==> config.mk <==
export PLATFORM = ihp-sg13g2
export DESIGN_NAME = catc_stall_scheduler
export DESIGN_NICKNAME = d
export VERILOG_FILES = /design/src/rtl/catc_pkg.sv /design/src/rtl/catc_rr_arbiter.sv /design/src/rtl/catc_stall_scheduler.sv
export SDC_FILE = /design/constraint.sdc
export NUM_CORES = 1
export LEC_CHECK = 0
export BUFFER_PORTS_ARGS = -buffer_cell sg13g2_buf_4
export CORE_MARGIN = 20
export CORE_UTILIZATION = 50
export DETAILED_ROUTE_END_ITERATION = 12
export PLACE_DENSITY = 0.69
export SLEW_MARGIN = 20
export SYNTH_ARGS = -nofsm -noshare
export SYNTH_HDL_FRONTEND = slang
export SYNTH_HIERARCHICAL = 1
export SYNTH_SLANG_ARGS = --single-unit
==> constraint.sdc <==
create_clock -name Clk -period 1.74 [get_ports Clk]
set_input_delay 0.087 -clock Clk [delete_from_list [all_inputs] [get_ports Clk]]
set_output_delay 0.087 -clock Clk [all_outputs]
set_load 0.01 [all_outputs]
==> src/rtl/catc_pkg.sv <==
// Shared types and defaults for the CATC stall scheduler.
// The optional STALL_STATS_EN build adds statistics counters to the top module.
package catc_pkg;

    typedef enum logic [1:0] {
        IDLE  = 2'd0,
        GRANT = 2'd1,
        WAIT  = 2'd2,
        DONE  = 2'd3
    } catcState_e;

    localparam int DefNumReq        = 4;
    localparam int DefFastThreshold = 64;
    localparam int DefBacklogBits   = 16;
    localparam int DefTimeout       = 4096;

    // (a + b) mod n for operands already below n
    function automatic int wrapAdd(input int a, input int b, input int n);
        int s;
        s = a + b;
        return (s >= n) ? s - n : s;
    endfunction

endpackage

==> src/rtl/catc_rr_arbiter.sv <==
// Combinational round-robin pick: first set request at or above the pointer, wrapping.
module catc_rr_arbiter
    import catc_pkg::*;
#(
    parameter int NumReq  = DefNumReq,
    parameter int IdxBits = $clog2(NumReq)
) (
    input  logic [NumReq-1:0]  Req,
    input  logic [IdxBits-1:0] Ptr,
    output logic               Valid,
    output logic [NumReq-1:0]  OneHot,
    output logic [IdxBits-1:0] Idx
);

    logic [IdxBits-1:0] candIdx;

    always_comb begin
        Valid   = 1'b0;
        OneHot  = '0;
        Idx     = '0;
        candIdx = '0;
        for (int off = 0; off < NumReq; off++) begin
            candIdx = IdxBits'(wrapAdd(int'(Ptr), off, NumReq));
            if (!Valid && Req[candIdx]) begin
                Valid           = 1'b1;
                Idx             = candIdx;
                OneHot[candIdx] = 1'b1;
            end
        end
    end

endmodule

==> src/rtl/catc_stall_scheduler.sv <==
// Shares one long-latency service port among NumReq requesters and drives CATC Delay/FastCatchup.
// Define STALL_STATS_EN to add the StallCycles, GrantCount and TimeoutCount outputs.
//
//  state | meaning
//  IDLE  | no transaction; arbitrate among Req
//  GRANT | winner latched, MemReq pulsed
//  WAIT  | waiting for MemDone or timeout
//  DONE  | Done (and Abort on timeout) pulsed to the winner
module catc_stall_scheduler
    import catc_pkg::*;
#(
    parameter int NumReq        = DefNumReq,
    parameter int FastThreshold = DefFastThreshold,
    parameter int BacklogBits   = DefBacklogBits,
    parameter int Timeout       = DefTimeout
) (
    input  logic              Clk,
    input  logic              Reset,
    input  logic              ClkEn,
    input  logic [NumReq-1:0] Req,
    input  logic [NumReq-1:0] Blocking,
    output logic [NumReq-1:0] Gnt,
    output logic [NumReq-1:0] Done,
    output logic              Abort,
    output logic              MemReq,
    input  logic              MemDone,
    output logic              Delay,
    output logic              FastCatchup,
    output logic              Busy
`ifdef STALL_STATS_EN
    ,
    output logic [31:0]             StallCycles,
    output logic [NumReq-1:0][15:0] GrantCount,
    output logic [7:0]              TimeoutCount
`endif
);

    localparam int IdxBits = $clog2(NumReq);
    localparam int TmoBits = $clog2(Timeout + 1);
    localparam logic [BacklogBits-1:0] FastThr = BacklogBits'(FastThreshold);

    catcState_e         state, stateNext;
    logic [NumReq-1:0]  gntQ, gntNext;
    logic               blkQ, blkNext;
    logic [IdxBits-1:0] ptrQ, ptrNext;
    logic [TmoBits-1:0] tmoQ, tmoNext;
    logic               abortQ, abortNext;
    logic               delayQ;
    logic [BacklogBits-1:0] backlog, backlogNext;
    logic               fcQ, fcNext;

    logic               arbValid;
    logic [NumReq-1:0]  arbOneHot;
    logic [IdxBits-1:0] arbIdx;

    catc_rr_arbiter #(.NumReq(NumReq), .IdxBits(IdxBits)) uArb (
        .Req    (Req),
        .Ptr    (ptrQ),
        .Valid  (arbValid),
        .OneHot (arbOneHot),
        .Idx    (arbIdx)
    );

    always_comb begin
        stateNext = state;
        gntNext   = gntQ;
        blkNext   = blkQ;
        ptrNext   = ptrQ;
        tmoNext   = tmoQ;
        abortNext = abortQ;
        case (state)
            IDLE: begin
                if (arbValid) begin
                    stateNext = GRANT;
                    gntNext   = arbOneHot;
                    blkNext   = Blocking[arbIdx];
                    ptrNext   = IdxBits'(wrapAdd(int'(arbIdx), 1, NumReq));
                    abortNext = 1'b0;
                end
            end
            GRANT: begin
                stateNext = WAIT;
                tmoNext   = TmoBits'(Timeout - 1);
            end
            WAIT: begin
                // a completion on the last permitted cycle wins over the timeout
                if (MemDone) begin
                    stateNext = DONE;
                end else if (tmoQ == '0) begin
                    stateNext = DONE;
                    abortNext = 1'b1;
                end else begin
                    tmoNext = tmoQ - 1'b1;
                end
            end
            DONE:    stateNext = IDLE;
            default: stateNext = IDLE;
        endcase
    end

    always_ff @(posedge Clk) begin
        if (Reset) begin
            state  <= IDLE;
            gntQ   <= '0;
            blkQ   <= 1'b0;
            ptrQ   <= '0;
            tmoQ   <= '0;
            abortQ <= 1'b0;
            delayQ <= 1'b0;
        end else begin
            state  <= stateNext;
            gntQ   <= gntNext;
            blkQ   <= blkNext;
            ptrQ   <= ptrNext;
            tmoQ   <= tmoNext;
            abortQ <= abortNext;
            // registered from next-state so Delay never glitches into CATC
            delayQ <= blkNext && ((stateNext == GRANT) || (stateNext == WAIT));
        end
    end

    assign Gnt    = (state != IDLE) ? gntQ : '0;
    assign Done   = (state == DONE) ? gntQ : '0;
    assign Abort  = (state == DONE) && abortQ;
    assign MemReq = (state == GRANT);
    assign Busy   = (state != IDLE);
    assign Delay  = delayQ;

    always_comb begin
        backlogNext = backlog;
        if (ClkEn) begin
            if (delayQ) begin
                if (backlog != '1) backlogNext = backlog + 1'b1;
            end else if (fcQ && (backlog != '0)) begin
                backlogNext = backlog - 1'b1;
            end
        end
        fcNext = fcQ;
        if (backlogNext >= FastThr) fcNext = 1'b1;
        else if (backlogNext == '0) fcNext = 1'b0;
    end

    always_ff @(posedge Clk) begin
        if (Reset) begin
            backlog <= '0;
            fcQ     <= 1'b0;
        end else begin
            backlog <= backlogNext;
            fcQ     <= fcNext;
        end
    end

    assign FastCatchup = fcQ;

`ifdef STALL_STATS_EN
    always_ff @(posedge Clk) begin
        if (Reset) begin
            StallCycles  <= '0;
            GrantCount   <= '0;
            TimeoutCount <= '0;
        end else begin
            if (ClkEn && delayQ) StallCycles <= StallCycles + 1'b1;
            if ((state == IDLE) && arbValid) GrantCount[arbIdx] <= GrantCount[arbIdx] + 1'b1;
            if (Abort && (TimeoutCount != 8'hFF)) TimeoutCount <= TimeoutCount + 1'b1;
        end
    end
`endif

endmodule
* After elaboration in Yosys (flattened, before gate mapping)
Cells that the tools add are included.
Storage, ports and cells: output and inout port bits 13, word-level logic and storage cells 130, bits in registers 41, bits of input ports 12
Operators by class: add/subtract/negate cells 12, bitwise logic cells 3, muxes and demuxes 56, equality and inequality tests 10, reduce and logical (&&, ||, !) cells 25, $lt $le $gt $ge 15
Operator list (number):
- $mux W16 | 4
- $mux W13 | 2
- $pmux W13 S2 | 1
- $mux W2 | 12
- $mux W4 | 6
- $mux W1 | 20
- $add A16 B1 Y16 const B | 1
- $ge A16 B7 Y1 const B | 1
- $logic_not A16 Y1 | 1
- $ne A16 B16 Y1 const B | 1
- $reduce_bool A16 Y1 | 1
- $sub A16 B1 Y16 const B | 1
- $lt A2 B3 Y1 const B | 5
- $logic_not A13 Y1 | 1
- $sub A13 B1 Y13 const B | 1
- $ge A3 B3 Y1 const B | 4
- $or A4 B4 Y4 | 3
- $bmux W1 S2 | 5
- $logic_and A1 B1 Y1 | 10
- $sub A2 B1 Y2 const B | 5
- $demux W1 S2 | 4
- $ge A2 B1 Y1 const B | 4
- $ne A2 B2 Y1 const B | 4
- $pmux W2 S4 | 1
- 13 further kinds | 23

* Longest topological paths before layout
depth after elaboration 19, gate-level depth with buffers 10, depth with buffers taken out 8

* Cells and area by module
Netlist, hierarchy kept.
By module, submodules not included:
- catc_stall_scheduler | seq. area each 2008.5 um^2, area each 5261.5 um^2, cells an instance 367, times used 1
- catc_rr_arbiter | seq. area each 0.0 um^2, area each 317.5 um^2, cells an instance 35, times used 1

* Worst setup path after synthesis
OpenSTA, ideal clock, no wires.
path kind register -> register, start reg backlog[8], end reg fcQ (netlist: FastCatchup), arrival 1.345 ns, library setup time 0.121 ns, path buffers 1, data required time 1.619 ns, slack 0.273 ns, period minus slack after synthesis 1.467 ns, cell stages (with the launch flop) 10, path through dfrbpq_1 > buf_16 > nand4_1 > nor4_2 > a21oi_2 > a221oi_1 > a221oi_1 > nand4_1 > a21oi_1 > nor2_1
On the way: longest elaborated chain between the ends 7, elaborated cells on any way between the ends 13, classes of those cells 2 x add/sub; 1 x order compare; 1 x eq/ne; 5 x mux; 4 x reduce/logical
RTL lines:
- start: declaration | line catc_stall_scheduler.sv:49 | logic [BacklogBits-1:0] backlog, backlogNext;
- start signal: assignment | line catc_stall_scheduler.sv:148 | backlog <= backlogNext;
- branches (longest 4 deep; another with $sub A16 B1 Y16)
- $mux W16 (*) | line catc_stall_scheduler.sv:131 | if (ClkEn) begin
- $ge A16 B7 Y1 / $logic_not A16 Y1 (equally long branches) | line catc_stall_scheduler.sv:139, catc_stall_scheduler.sv:140
- $mux W1 / $reduce_bool A2 Y1 (equally long branches)
- end signal: assignment | line catc_stall_scheduler.sv:149 | fcQ <= fcNext;
- end: declaration | line catc_stall_scheduler.sv:50 | logic fcQ, fcNext;
Every way passes the cells marked *. A chain may end at the register's enable or synchronous reset.

* Worst setup path after layout
start reg fcQ (netlist: FastCatchup), end reg fcQ (netlist: FastCatchup)
On the way: longest elaborated chain between the ends 6, elaborated cells on any way between the ends 8, classes of those cells 1 x order compare; 4 x mux; 3 x reduce/logical
RTL lines:
- $logic_and A1 B1 Y1 (*) | line catc_stall_scheduler.sv:134 | end else if (fcQ && (backlog != '0)) begin
- $mux W16 (*) | line catc_stall_scheduler.sv:134
- $mux W16 (*) | line catc_stall_scheduler.sv:132 | if (delayQ) begin
- $mux W16 (*) | line catc_stall_scheduler.sv:131
- $ge A16 B7 Y1 / $logic_not A16 Y1 (equally long branches) | line catc_stall_scheduler.sv:139, catc_stall_scheduler.sv:140
- $mux W1 / $reduce_bool A2 Y1 (equally long branches)
Every way passes the cells marked *; elsewhere a longest branch is shown, timed or not.

==> results by group <==
Floorplan
  – Starting density of the core: 52.0%
  – Floorplan die height: 146 um
  – N_taps: 0
  – I/O pin count: 25
  – Row count: 27
  – Die area: 21200 um2
  – Die W: 146 um
  – Core box area: 10700 um2

Timing
  – Tcrit/Tclk final: 94.8%
  – Rel. slew slack: 87.5%
  – Unrepaired setup endpoints after global routing: yes
  – Worst setup margin: between 0.09 and 0.1 ns
  – Final Hold Violating Endpoints: 0
  – Max Slew Vio Count: 0
  – Period minus WS final: 1.65 ns
  – Worst-Margin Slew: ~0.31 ns
  – Max-fanout violation count: 0
  – Final setup viols: 0
  – Clk_skew: around 0.0072 ns
  – TNS Setup: 0 ns
  – Max Clock Freq: 0.607 GHz
  – Worst hold slack: 0.106 ns

Critical path
  – Crit path max-delay cell type: nor2b_1
  – Worst setup SP type: register
  – Worst Setup End Kind: register
  – Crit-path cells: nor2b_1 > nand3_1 > nor3_1 > mux2_1 > a221oi_1 > nand4_1 > a21oi_1 > nor2_1
  – Worst EP required: 1.85 ns
  – CP max stage delay: 0.25 ns
  – CP Data Arrival Time: 1.76 ns
  – Crit path max-delay family: simple AND/OR/NAND/NOR gates
  – WP buf/inv: 0
  – Max FO, Critical Path: 6
  – Crit Path Class: reg -> reg

Placement
  – Dpl hpwl: 8.81 mm
  – IO buf count: 24
  – Final RePlAce weighted congestion: 0.500
  – Placed cells: 489
  – Place WS: ~0.095 ns

Route
  – Routed WL: 11.2 mm
  – Drt first pass iters: 5
  – Initial detailed-routing violation count: 201
  – Metal2 wire length: 6.01 mm
  – Highest metal used: Metal5
  – Routed Antenna Nets: 0
  – Metal4 wire length: roughly 610 um
  – DRC Markers: 0
  – Wirelength per Cell: 21.9 um
  – WL Metal3: 4.58 mm
  – Vias: 3229
  – DR vias/cell: 6.32

GRT
  – Initial antenna violation count: 0
  – GRT Util Overall: between 7 and 8%
  – Global-route wire length before repair: 18.0 mm
  – Number of global-route vias before repair: 3018
  – Largest net degree at the start of global routing: 9
  – Grt total ovfl: 0

Finish
  – Most common cell after layout, fill and taps aside: nor2_1
  – Syn-to-layout area delta: 16.7%
  – Diodes inserted: 0
  – Most frequent cells in the layout: nor2_1 (45), buf_1 (43), dfrbpq_1 (41), tiehi (41), buf_4 (36)
  – Layout Cells excl Fill: 511
  – Fillers: 615
  – Final #Nets: 518
  – Share of cells above drive strength 1: 11.4%

Synthesis
  – Avg Inst Size Synth: 13.9 um2
  – Sequential share of the synthesized area: a little over a third
  – Post-Syn Instances: 402
  – Yosys warnings: 4
  – Unique masters post-synth: 37
  – FF+latch count, synth: 41
  – Synthesized area: approximately 5600 um2
  – Post-synth top flop: dfrbpq_1

CTS
  – Num CTS Buffers: 9
  – Clock latency on the worst-skew pair: 0.23 ns
  – Worst-path clk slew: 0.04 ns
  – CTS Sinks: around 40
  – CTS tree: built
  – Clk buf depth: 2
  – H-tree depth: 3
  – Root buf cell: buf_4

Pwr
  – Comb pwr share: between 30% and 40%
  – Sequential Power Share: 48.0%
  – P_int: 2260 uW
  – Net Sw Frac: between 30 and 40%
  – Clk pwr share: 12.7%
  – Power Density: 516 nW/um2
  – Switching power: 1100 uW
  – Peak supply drop: between 5 and 6 mV
  – Leakage dissipation: 0.285 uW
  – Final Power: around 3400 uW

Status
  – Status: completed

Flow run
  – Max-cap viol count: 0

Min path
  – Worst Hold Class: in -> reg
-- path summary, 6_finish.rpt --
path	start	end	slack, ns	cells after the start
setup reg to reg	FastCatchup	FastCatchup	0.09	8
setup / recovery	FastCatchup	FastCatchup	0.09	8
hold reg to reg	tmoQ[12]	tmoQ[12]	0.30	2
hold / removal	MemDone	state[0]	0.11	3
-- sequential cells by signal, summed over array words and instances (netlist names) --
register and cells:
state 2, blkQ 1, FastCatchup 1, gntQ 4, Delay 1, tmoQ 13, ptrQ 2, backlog 16
abortQ 1
-- layer usage --
layer   track usage [%]  vias to the layer above
Metal3             10.4                      138
Metal1                -                     1648
Metal2             19.4                     1441
Metal4           0.0866                        2
Metal5                0                        -
-- power by group through the flow --
stage	Clock [uW]	Combinational, uW	Sequential (uW)
after floorplan	0	977	1600
after detailed placement	0	1280	1630
final	427	1320	1610
after global placement	0	1280	1620
after CTS	444	1290	1610
after global routing	477	1450	1620
-- layout make-up --
type	instances	area (um2)	area share (%)
Clock buffer	9	131	2.01
Clock inverter	7	38.1	0.585
Inverter	21	118	1.81
Multi-Input combinational cell	317	3160	48.6
Sequential cell	41	2010	30.8
Tie cell	41	298	4.57
Timing Repair Buffer	75	757	11.6
-- worst reg2reg max path: stages, from the launching register on --
cell	delay (ns)
dfrbpq_1	0.22
nor2b_1	0.26
nand3_1	0.18
nor3_1	0.19
mux2_1	0.22
a221oi_1	0.15
nand4_1	0.14
a21oi_1	0.12
nor2_1	0.06
-- cells in the mapped netlist, types with 2 or more instances --
| library cell | instances | share of area [%] |
|---|---|---|
| nor2_1 | 46 | 6.0 |
| dfrbpq_1 | 41 | 36 |
| nand2_1 | 35 | 4.6 |
| a21oi_1 | 33 | 5.4 |
| nor3_1 | 29 | 4.7 |
| o21ai_1 | 24 | 3.9 |
| and2_1 | 21 | 3.4 |
| inv_1 | 19 | 1.9 |
| nor4_1 | 15 | 2.9 |
| nand3_1 | 14 | 2.3 |
| a221oi_1 | 13 | 3.4 |
| nor2b_1 | 10 | 1.6 |
| nand2b_1 | 9 | 1.5 |
| nand4_1 | 9 | 1.8 |
| a22oi_1 | 8 | 1.6 |
| and3_1 | 8 | 1.8 |
| buf_1 | 8 | 1.0 |
| or2_1 | 8 | 1.3 |
| nor4_2 | 7 | 2.7 |
| buf_2 | 6 | 0.98 |
| mux2_1 | 6 | 2.0 |
| a21o_1 | 5 | 1.1 |
| and4_1 | 5 | 1.3 |
| buf_4 | 4 | 1.0 |
| buf_8 | 3 | 1.3 |
| and4_2 | 2 | 0.59 |
| inv_2 | 2 | 0.26 |
| or2_2 | 2 | 0.39 |
| or3_1 | 2 | 0.46 |
-- through the flow --
step,cell area [um2],util (%)
2_1_floorplan,5870,-
3_3_place_gp,6270,58.4
3_5_place_dp,6270,58.4
4_1_cts,6450,60.2
5_1_grt,6510,60.7
6_report,6510,60.7
-- cells by family (layout without fill, tap and decap cells) --
kind of cell	Yosys count	count (layout)	share of synthesized area [%]
AND/OR/NAND/NOR	224	224	37.9
buffers and inverters	43	112	7.25
AO/OA/AOI/OAI	84	84	15.6
multiplexers	7	7	2.63
other	1	41	0.130
flip-flops	41	41	36.0
XOR/XNOR	2	2	0.520
-- repair_timing --
action                     4_1_cts  5_1_grt
setup endpoints to repair        0        3
resized for setup                0        2
setup buffers                    0        5
hold endpoints to repair         2        0
hold buffers                     1        0
(Power assumes the default switching activity.)
